$ cat src/rtl/zynet_pkg.sv
// Shared definitions for the zyNet output path: default vector geometry,
// class-index width derivation and the serializer FSM encoding.
package zynet_pkg;

    localparam int WORD_SIZE_DEF   = 16;
    localparam int OUTPUT_SIZE_DEF = 10;

    typedef enum logic {
        ST_IDLE = 1'b0,
        ST_SEND = 1'b1
    } ser_state_e;

    function automatic int class_width(input int output_size);
        return (output_size > 1) ? $clog2(output_size) : 1;
    endfunction

endpackage

$ cat src/rtl/zynet_argmax_tracker.sv
// Running signed argmax over the words of one vector as they are handshaked out.
// arg_next_o is the argmax including the word being accepted this cycle.
module zynet_argmax_tracker
    import zynet_pkg::*;
#(
    parameter int  WORD_SIZE   = WORD_SIZE_DEF,
    parameter int  OUTPUT_SIZE = OUTPUT_SIZE_DEF,
    localparam int CLASS_W     = class_width(OUTPUT_SIZE)
) (
    input  logic                        clk_i,
    input  logic                        reset_i,
    input  logic                        en_i,
    input  logic                        first_i,
    input  logic signed [WORD_SIZE-1:0] word_i,
    input  logic [CLASS_W-1:0]          index_i,
    output logic [CLASS_W-1:0]          arg_next_o
);

    logic signed [WORD_SIZE-1:0] max_q, max_d;
    logic [CLASS_W-1:0]          arg_q, arg_d;

    // Words arrive in ascending index order, so a strict compare keeps the
    // lowest index among equal maxima.
    // NOTE: every always_comb output is given its default first, so no path leaves it unassigned and no latch is inferred.
    always_comb begin
        max_d = max_q;
        arg_d = arg_q;
        if (en_i && (first_i || (word_i > max_q))) begin
            max_d = word_i;
            arg_d = index_i;
        end
    end

    // NOTE: registers use non-blocking assignments so every flop samples values from before the edge.
    always_ff @(posedge clk_i) begin
        if (reset_i) begin
            max_q <= '0;
            arg_q <= '0;
        end else begin
            max_q <= max_d;
            arg_q <= arg_d;
        end
    end

    assign arg_next_o = arg_d;

endmodule

$ cat src/rtl/zynet_output_serializer.sv
// Takes one result vector from zyNet via valid/yumi, streams it one word per
// ready/valid beat, and strobes the argmax class the cycle after the last beat.
module zynet_output_serializer
    import zynet_pkg::*;
#(
    parameter int  WORD_SIZE   = WORD_SIZE_DEF,
    parameter int  OUTPUT_SIZE = OUTPUT_SIZE_DEF,
    localparam int CLASS_W     = class_width(OUTPUT_SIZE)
) (
    input  logic                             clk_i,
    input  logic                             reset_i,
    input  logic [OUTPUT_SIZE*WORD_SIZE-1:0] vec_i,
    input  logic                             vec_valid_i,
    output logic                             vec_yumi_o,
    output logic [WORD_SIZE-1:0]             data_o,
    output logic                             valid_o,
    output logic                             last_o,
    input  logic                             ready_i,
    output logic [CLASS_W-1:0]               class_o,
    output logic                             class_valid_o
);

    localparam logic [CLASS_W-1:0] LAST_IDX = CLASS_W'(OUTPUT_SIZE - 1);

    ser_state_e                            state_q, state_d;
    logic [CLASS_W-1:0]                    index_q;
    logic [OUTPUT_SIZE-1:0][WORD_SIZE-1:0] buf_q;
    logic [CLASS_W-1:0]                    class_q;
    logic                                  class_valid_q;
    logic [CLASS_W-1:0]                    arg_next;
    logic                                  yumi;
    logic                                  handshake;
    logic                                  is_last;

    assign is_last   = (state_q == ST_SEND) && (index_q == LAST_IDX);
    assign handshake = valid_o && ready_i;

    always_comb begin
        state_d = state_q;
        yumi    = 1'b0;
        valid_o = 1'b0;
        data_o  = '0;
        case (state_q)
            ST_IDLE: begin
                yumi = vec_valid_i && !reset_i;
                if (yumi) state_d = ST_SEND;
            end
            ST_SEND: begin
                valid_o = 1'b1;
                data_o  = buf_q[index_q];
                if (ready_i && is_last) state_d = ST_IDLE;
            end
            default: state_d = ST_IDLE;
        endcase
    end

    // The index is left at the last word on the final beat; yumi reloads it.
    always_ff @(posedge clk_i) begin
        if (reset_i) begin
            state_q       <= ST_IDLE;
            index_q       <= '0;
            // NOTE: the vector buffer is cleared on reset so a discarded vector can never resurface on data_o.
            buf_q         <= '0;
            class_q       <= '0;
            class_valid_q <= 1'b0;
        end else begin
            state_q       <= state_d;
            class_valid_q <= handshake && is_last;
            if (yumi) begin
                buf_q   <= vec_i;
                index_q <= '0;
            end else if (handshake && !is_last) begin
                index_q <= index_q + 1'b1;
            end
            if (handshake && is_last) class_q <= arg_next;
        end
    end

    zynet_argmax_tracker #(
        .WORD_SIZE  (WORD_SIZE),
        .OUTPUT_SIZE(OUTPUT_SIZE)
    ) u_argmax (
        .clk_i     (clk_i),
        .reset_i   (reset_i),
        .en_i      (handshake),
        .first_i   (index_q == '0),
        .word_i    ($signed(data_o)),
        .index_i   (index_q),
        .arg_next_o(arg_next)
    );

    assign vec_yumi_o    = yumi;
    assign last_o        = is_last;
    assign class_o       = class_q;
    assign class_valid_o = class_valid_q;

endmodule

$ cat config.mk
export PLATFORM = ihp-sg13g2
export DESIGN_NAME = zynet_output_serializer
export DESIGN_NICKNAME = d
export VERILOG_FILES = /design/src/rtl/zynet_pkg.sv /design/src/rtl/zynet_argmax_tracker.sv /design/src/rtl/zynet_output_serializer.sv
export SDC_FILE = /design/constraint.sdc
export NUM_CORES = 1
export LEC_CHECK = 0
export ABC_AREA = 1
export BUFFER_PORTS_ARGS = -buffer_cell sg13g2_buf_2
export CAP_MARGIN = 20
export CORE_AREA = 18 18 242 245
export CTS_BUF_LIST = sg13g2_buf_4
export DETAILED_ROUTE_END_ITERATION = 6
export DIE_AREA = 0 0 260 263
export PLACE_DENSITY_LB_ADDON = 0.1
export SYNTH_ARGS = -nofsm -noshare
export SYNTH_HDL_FRONTEND = slang
export SYNTH_SLANG_ARGS = --single-unit
$ cat constraint.sdc
create_clock -name clk_i -period 5.8 [get_ports clk_i]
set_clock_uncertainty 0.1 [all_clocks]
set_input_delay 0.29 -clock clk_i [delete_from_list [all_inputs] [get_ports clk_i]]
set_output_delay 0.29 -clock clk_i [all_outputs]
set_load 0.05 [all_outputs]
==> results.ini, run 1 <==
[synth]
synth.most_common_cell = nand2_1
synthCells = 1156
synth_area_leaders = dfrbpq_1 (53%), o21ai_1 (10%), nand2_1 (10%)
syn_area_per_cell_um2 = 15.1
ys_warn_count = 1
synth_top_cell_area_share_pct = 53.5
synthesis.area_um2 = 17400
synth_largest_area_cell = dfrbpq_1
ys_seq_elements = 190
synth_cell_types = 30
synth_ff_type = dfrbpq_1
ys_top_cells_by_count = nand2_1 (244), inv_1 (208), o21ai_1 (201)
ys_seq_area_share_pct = 53.5

[worst_setup_path]
critPathKind = register to register
crit_required_ns = 5.96
slowest_stage = dfrbpq_1
critPathArrivalTime_ns = 3.67
start_kind = register
cp-end-kind = register
max_stage_delay_ns = 0.27
cp_common_cell = buf_1
critPathTopFamily = buffers and inverters
path_buf_inv = 9
critPathMaxFanout = 8

[detailed_routing]
viasPerCell = 5.06
drtIter0Drc = 441
ant_nets = 0
wl_per_cell_um = 24.4
remaining_drc_errors = 0
first_pass_iters = 4
vias = 8965
wirelength_um = 43300

[pwr]
p_per_area_nw_per_um2 = 124
pwr-share-clk_pct = 21.6
p_int_mw = 2.36
leakage_nw = 1770
p_switching_mw = 0.552
sw_frac_of_total_pct = 18.9
ir_worst_vdd_mv = 3.00
share_seq_of_total_power_pct = 66.0
power_frac_comb_pct = 12.5

[layout]
syn2layout_area_growth_pct = 35.4
multi_input_area_um2 = 5970
layout-drive-gt1-share_pct = 16.1
n_fill_cell = 3034
fin_area_um2 = 23600
seq_area_um2 = 9310
fin_nets = 1935
diodes = 0

[sta]
hold_viol_final = 0
worst_pin_slew_ns = 0.412
slew_headroom_pct = 83.6
drv_slew = 0
drv_fanout = 1
hold_slack_ns = 0.0330
setup_viol = 0
period_minus_slack_ns = 3.51
finalCritPeriodShare_pct = 60.5
max_freq_mhz = 285
tns_ns = 0
grt_setup_unrepaired = false

[die]
dieArea_um2 = 68400
nWellTaps = 0
start_util_pct = 34.9
die_x_um = 260
coreArea_um2 = 49900
io_pins = 188
die_y_um = 263
fp-row-count = 59

[flow_run]
drv_cap = 0

[global_routing]
grt.total_usage_pct = 8.29
grt_pass1_vias = 9543
overflow = 0
grt_max_degree = 17
antenna_found_initial = 0
grt_pass1_wl_um = 65500

[status]
violations = max-fanout violations
status = finished with violations

[clocking]
clk_pin_slew_ns = 0.05
cts_tree = built
numCtsBuffers = 49
clockRootBuffer = buf_4
cts_buffer_depth = 3
postCtsSetupBuffers = 0
clock_latency_ns = 0.39
cts_sinks = 190
htree_levels = 5

[worst_hold_path]
hold_class = input port to register

[place]
place_area_um2 = 20200
place_congestion = 0.527
port_buffers = 187
dp_hpwl_um = 33600

[registers in the layout (all words and copies together), names as in the netlist]
name,flops
state_q,1
class_o,4
u_argmax.max_q,16
buf_q,160
class_valid_o,1
index_q,4
u_argmax.arg_q,4
[per-stage QoR]
stage / util (%) / power (mW) / setup slack, ns / instances
floorplan: - / 2.15 / 3.65 / 1345
global placement: 40.5 / 2.25 / 2.40 / 1559
detailed placement: 40.5 / 2.25 / 2.29 / 1559
CTS: 47.0 / 2.93 / 2.26 / 1765
global route: 47.2 / 3.04 / 1.85 / 1771
finish: 47.2 / 2.92 / 2.29 / 1771
[cells in the final DEF, fill, tap and decap left out, drive strengths merged, types with 4 or more instances in the layout]
cell type | Yosys | final
o21ai | 201 | 201
dlygate4sd3 | 0 | 161
nor2 | 44 | 44
nor3 | 4 | 4
nor2b | 8 | 8
a22oi | 65 | 65
nand3 | 25 | 25
inv | 216 | 218
buf | 63 | 326
nand2 | 268 | 268
dfrbpq | 190 | 190
a21oi | 51 | 51
nand2b | 8 | 8
a21o | 5 | 5
tiehi | 1 | 190
[power groups by stage]
stage	Clock (mW)	Combinational [mW]	Sequential, mW
after global routing	0.697	0.409	1.93
after detailed placement	0	0.298	1.95
after global placement	0	0.297	1.95
final	0.629	0.363	1.93
after floorplan	0	0.214	1.93
after CTS	0.644	0.363	1.93
[layer usage]
layer / vias to the layer above / track usage (%) / routed length, um
Metal5: - / 0 / 0
Metal4: 0 / 0.0763 / 1010
Metal3: 129 / 12.7 / 18500
Metal2: 3978 / 21.4 / 23800
Metal1: 4858 / - / -
[cell type report]
| cell class | count | area share, % |
|---|---|---|
| Clock buffer | 49 | 3.02 |
| Clock inverter | 2 | 0.0462 |
| Inverter | 216 | 5.11 |
| Multi-Input combinational cell | 686 | 25.3 |
| Sequential cell | 190 | 39.5 |
| Tie cell | 190 | 5.85 |
| Timing Repair Buffer | 438 | 21.1 |
[cell families (layout without fill, tap and decap cells)]
kind of cell	after synthesis	count (layout)	synth area share, %
buf+inv	279	705	12.2
flops	190	190	53.5
simple gates	362	362	16.5
xor+xnor	2	2	0.167
other cells	1	190	0.0417
compound gates	322	322	17.6
[repair_timing]
| action | CTS | global route |
|---|---|---|
| hold endpoints to repair | 157 | 6 |
| hold buffers | 155 | 6 |
| gates resized for setup | 0 | 0 |
[worst reg2reg max path, delay by kind of cell, from the launching register on]
family | cells | stage delay, ns
AO/OA/AOI/OAI | 5 | 0.39
buffers and inverters | 9 | 1.66
AND/OR/NAND/NOR | 11 | 0.94
flip-flops | 1 | 0.27
[final timing paths]
check	start	endpoint	slack, ns	depth (start not counted)
hold / removal	vec_i[23]	buf_q[23]$_SDFFE_PP0P_	0.03	3
setup / recovery	index_q[0]$_SDFFE_PP0P_	u_argmax.max_q[14]$_SDFFE_PP0P_	2.29	25
hold reg to reg	buf_q[76]$_SDFFE_PP0P_	buf_q[76]$_SDFFE_PP0P_	0.19	2
setup reg to reg	index_q[0]$_SDFFE_PP0P_	u_argmax.max_q[14]$_SDFFE_PP0P_	2.29	25
Power figures use the tool's default switching activity.
==> inputs of run 2 (changes only) <==
- clock period: 5.8 -> 3.1 ns (I/O delays scaled with it)
==> run 2 against run 1 <==
The flow still finishes with violations (max-fanout violations). Cell count increased by 0.40%. Hold slack improved by 0.16 ns. Global-route usage increased by 0.15 points. Sequential share of layout area decreased by 0.22 points. Sequential power increased by 87%. Critical path type unchanged.
==> results.ini, run 2 (same netlist as run 1, synthesis figures left out) <==
[status]
status = finished with violations
violations = max-fanout violations

[global_routing]
overflow = 0
grt.total_usage_pct = 8.44
grt_pass1_vias = 9684
grt_max_degree = 17
antenna_found_initial = 0
grt_pass1_wl_um = 66200

[die]
fp-row-count = 59
io_pins = 188
die_y_um = 263
nWellTaps = 0
start_util_pct = 34.9
dieArea_um2 = 68400
coreArea_um2 = 49900
die_x_um = 260

[layout]
fin_nets = 1942
final_core_util_pct = 47.5
layoutNonFillerInstCount = 1778
diodes = 0
final_cell_mix = nand2_1 (244), inv_1 (210), o21ai_1 (201), buf_2 (198)
syn2layout_area_growth_pct = 36.1
largest_reg_flops = 160
layout-drive-gt1-share_pct = 16.8
n_fill_cell = 3039
layout_commonest_cell = nand2_1
largest_registers = buf_q (160), u_argmax.max_q (16)
largest-register = buf_q

[pwr]
ir_worst_vdd_mv = 4.95
leakage_nw = 1760
p_per_area_nw_per_um2 = 231

[clocking]
cts_tree = built
ctsResizeCount = 0
cts_sinks = 190
cts_buffer_depth = 3
clock_latency_ns = 0.40
clk_pin_slew_ns = 0.05
postCtsSetupBuffers = 0
htree_levels = 5
numCtsBuffers = 49
ctsHoldBuffers = 165
clockRootBuffer = buf_4

[place]
port_buffers = 187
dp_hpwl_um = 33800
place_congestion = 0.521
post-place-cells = 1562

[sta]
finalCritPeriodShare_pct = 88.3
grt_setup_unrepaired = false
max_freq_mhz = 365
tns_ns = 0
hold_viol_final = 0
drv_fanout = 1
period_minus_slack_ns = 2.74
setup_viol = 0
hold_slack_ns = 0.192
drv_slew = 0
worst_pin_slew_ns = 0.345
slew_headroom_pct = 86.2

[detailed_routing]
wl_metal2_um = 24200
wirelength_um = 43800
first_pass_iters = 4
vias = 9055
viasPerCell = 5.09
remaining_drc_errors = 0
ant_nets = 0
route.metal3.wl_um = 18800
dr_wl_metal4_um = 801
routed.top_layer = Metal4
drtIter0Drc = 387
wl_per_cell_um = 24.6

[flow_run]
drv_cap = 0

[worst_setup_path]
critPathKind = register to register
critPathArrivalTime_ns = 2.91
critPathMaxFanout = 8
start_kind = register
r2r-start = index_q[1]$_SDFFE_PP0P_
cp-end-kind = register
timing.critical_path.from = index_q[1]$_SDFFE_PP0P_
crit_required_ns = 3.27

[worst_hold_path]
hold_start = buf_q[44]$_SDFFE_PP0P_
hold_class = register to register

run 2: critical path, cell delays in order (launching register included):
cell and delay [ns]:
dfrbpq_1 0.22, buf_1 0.16, nor2_2 0.23, buf_8 0.15
buf_2 0.13, a22oi_1 0.10, a21oi_1 0.15, nor2_1 0.09
o21ai_1 0.09, nand2_2 0.08, nand2_1 0.05, o21ai_1 0.07
nor2_2 0.06, nand3_1 0.14, nor2_2 0.09, a21oi_2 0.07
nand2_2 0.04, nand2_2 0.09, nand2_2 0.05, buf_2 0.13
buf_2 0.14, o21ai_1 0.07, a21oi_1 0.08
run 2: metrics by stage:
| step | cell area [um^2] | total power, mW | setup WS (ns) |
|---|---|---|---|
| after floorplan | 18800 | 4.02 | 0.954 |
| final | 23700 | 5.47 | 0.362 |
| after detailed placement | 20300 | 4.21 | 0.342 |
| after CTS | 23700 | 5.50 | 0.322 |
| after global routing | 23700 | 5.69 | 0.0465 |
| after global placement | 20300 | 4.21 | 0.403 |
run 2: power breakdown:
group	total [mW]	switching (mW)	internal, mW
sequential	3.60	0.0682	3.53
combinational	0.692	0.378	0.314
clock	1.18	0.593	0.581
total	5.47	1.04	4.43
run 2: metal layers:
layer	global-route usage, %	vias to the layer above
Metal5	0	-
Metal4	0	0
Metal3	13.0	118
Metal2	21.7	4052
Metal1	-	4885
run 2: final timing paths:
check	cells past startpoint	endpoint	slack [ns]
setup / recovery	22	u_argmax.max_q[13]$_SDFFE_PP0P_	0.36
hold / removal	2	buf_q[44]$_SDFFE_PP0P_	0.19
setup reg to reg	22	u_argmax.max_q[13]$_SDFFE_PP0P_	0.36
hold reg to reg	2	buf_q[44]$_SDFFE_PP0P_	0.19
run 2: final cells by class:
| class | count | area [um^2] | area share [%] |
|---|---|---|---|
| Clock inverter | 2 | 10.9 | 0.0459 |
| Multi-Input combinational cell | 686 | 5970 | 25.2 |
| Inverter | 216 | 1200 | 5.08 |
| Sequential cell | 190 | 9310 | 39.3 |
| Clock buffer | 49 | 711 | 3.00 |
| Tie cell | 190 | 1380 | 5.82 |
| Timing Repair Buffer | 445 | 5110 | 21.6 |
==> inputs of run 3 (changes only) <==
- clock period: 3.1 -> 3.01 ns (I/O delays scaled with it)
==> run 3 against run 2 <==
The run still ends with max-fanout violations unresolved. Cell area hardly changed. Clock power is 3% higher. Critical path type unchanged. Global-route usage is 0.075 points lower. Flip-flop and latch count is the same. Non-clock buffer count is 2 higher. Largest power group unchanged. Total power is 3.1% higher. Highest routed layer unchanged. Register-to-register slack got worse by 0.04 ns. Count of clock-buffer cells in the layout stayed put.
==> results.ini, run 3 (same netlist as run 1, synthesis figures left out) <==
[layout]
fin_nets = 1944
largest_reg_flops = 160
layoutNonFillerInstCount = 1780
layout-drive-gt1-share_pct = 16.6
largest_registers = buf_q (160), u_argmax.max_q (16)
final_core_util_pct = 47.5
fin_area_um2 = 23700
largest-register = buf_q
syn2layout_area_growth_pct = 36.0
final_cell_mix = nand2_1 (244), inv_1 (210), o21ai_1 (201), buf_2 (197)
diodes = 0
layout_commonest_cell = nand2_1

[die]
die_x_um = 260
nWellTaps = 0
dieArea_um2 = 68400
fp-row-count = 59
coreArea_um2 = 49900
start_util_pct = 34.9
die_y_um = 263
io_pins = 188

[global_routing]
grt_pass1_vias = 9541
grt_pass1_wl_um = 66200
antenna_found_initial = 0
overflow = 0
grt_max_degree = 17
grt.total_usage_pct = 8.37

[status]
violations = max-fanout violations
status = finished with violations

[detailed_routing]
remaining_drc_errors = 0
vias = 8947
first_pass_iters = 4
viasPerCell = 5.03
ant_nets = 0
wl_per_cell_um = 24.6
wirelength_um = 43900
drtIter0Drc = 409

[sta]
max_freq_mhz = 373
setup_viol = 0
period_minus_slack_ns = 2.68
drv_slew = 0
drv_fanout = 1
finalCritPeriodShare_pct = 89.2
hold_slack_ns = 0.193
worst_slack_ns = 0.326
worst_pin_slew_ns = 0.432
tns_ns = 0
slew_headroom_pct = 82.8
grt_setup_unrepaired = false
hold_viol_final = 0

[place]
dp_hpwl_um = 33800
place_area_um2 = 20300
post-place-cells = 1565
dp_slack_ns = 0.271
port_buffers = 187
place_congestion = 0.528

[pwr]
p_switching_mw = 1.08
pwr-share-clk_pct = 21.6
p_int_mw = 4.56
ir_worst_vdd_mv = 10.7
p_total_mw = 5.64
leakage_nw = 1760
sw_frac_of_total_pct = 19.1
power_frac_comb_pct = 12.6
share_seq_of_total_power_pct = 65.8
p_per_area_nw_per_um2 = 238

[worst_setup_path]
regToRegSetupSlack_ns = 0.33
slowest_stage = dfrbpq_1
critPathKind = register to register
critPathMaxFanout = 8
crit_required_ns = 3.18
timing.critical_path.from = index_q[1]$_SDFFE_PP0P_
cp-endpoint = class_o[1]$_SDFFE_PP0P_
critPathArrivalTime_ns = 2.85
path_buf_inv = 5
cp-end-kind = register
r2r_cells = 22
start_kind = register
max_stage_delay_ns = 0.26
r2r-end = class_o[1]$_SDFFE_PP0P_
r2r-start = index_q[1]$_SDFFE_PP0P_
crit_chain = inv_2 -> nor2_2 -> buf_1 -> buf_1 -> a22oi_1 -> a21oi_1 -> nor2_1 -> o21ai_1 -> nand2_1 -> inv_2 -> nor2_1 -> a21oi_1 -> nand3_1 -> nor2_2 -> a21oi_2 -> nand2_2 -> nand2_2 -> nand2_2 -> buf_1 -> nand2_1 -> nand2_2 -> a21oi_1
path_depth = 22
cp_common_cell = nand2_2
critPathTopFamily = simple AND/OR/NAND/NOR gates

[clocking]
cts_buffer_depth = 3
cts_sinks = 190
clock_latency_ns = 0.39
numCtsBuffers = 49
htree_levels = 5
clockRootBuffer = buf_4
postCtsSetupBuffers = 0
clk_pin_slew_ns = 0.05
cts_tree = built

[flow_run]
drv_cap = 0

[worst_hold_path]
hold_class = register to register

run 3: cell types whose count changed in the layout (fill, tap and decap cells not counted), sizes merged:
cell,delta
buf,+3
dlygate4sd3,-1
run 3: timing repair:
item / CTS / global route
hold buffers: 164 / 0
setup endpoints to repair: 0 / 11
hold endpoints to repair: 171 / 0
resized for setup: 0 / 1
run 3: area by class of cell:
cell class	count	area, um^2
Clock buffer	49	711
Clock inverter	2	10.9
Fill cell	3021	26200
Inverter	216	1200
Multi-Input combinational cell	686	5970
Sequential cell	190	9310
Tie cell	190	1380
Timing Repair Buffer	447	5090
run 3: power by group through the flow:
stage,sequential (mW),combinational [mW],clock (mW)
final,3.71,0.712,1.22
after detailed placement,3.76,0.582,0
after global routing,3.72,0.797,1.35
after CTS,3.71,0.713,1.25
after global placement,3.76,0.579,0
after floorplan,3.73,0.412,0
run 3: worst min-delay path by stage:
stage                            start                  endpoint  slack, ns  depth (start not counted)
6_report       buf_q[109]$_SDFFE_PP0P_   buf_q[109]$_SDFFE_PP0P_       0.19                          2
5_1_grt                     vec_i[105]   buf_q[105]$_SDFFE_PP0P_       0.15                          4
4_1_cts                     vec_i[145]   buf_q[145]$_SDFFE_PP0P_       0.17                          4
3_5_place_dp   buf_q[133]$_SDFFE_PP0P_   buf_q[133]$_SDFFE_PP0P_       0.18                          2
3_3_place_gp    buf_q[41]$_SDFFE_PP0P_    buf_q[41]$_SDFFE_PP0P_       0.18                          2
2_1_floorplan                  ready_i  class_valid_o$_SDFF_PP0_       0.15                          2
run 3: per-layer routing:
metal | GRT usage [%] | wire (um) | vias up
Metal1 | - | - | 4888
Metal2 | 21.5 | 24300 | 3956
Metal3 | 12.9 | 18800 | 103
Metal4 | 0.0445 | 762 | 0
Metal5 | 0 | 0 | -
run 3: worst reg2reg max path, delay by kind of cell, from the launching register on:
| kind | cells | stage delay, ns |
|---|---|---|
| AND/OR/NAND/NOR | 11 | 0.91 |
| flip-flops | 1 | 0.26 |
| buffers and inverters | 5 | 0.81 |
| AO/OA/AOI/OAI | 6 | 0.50 |
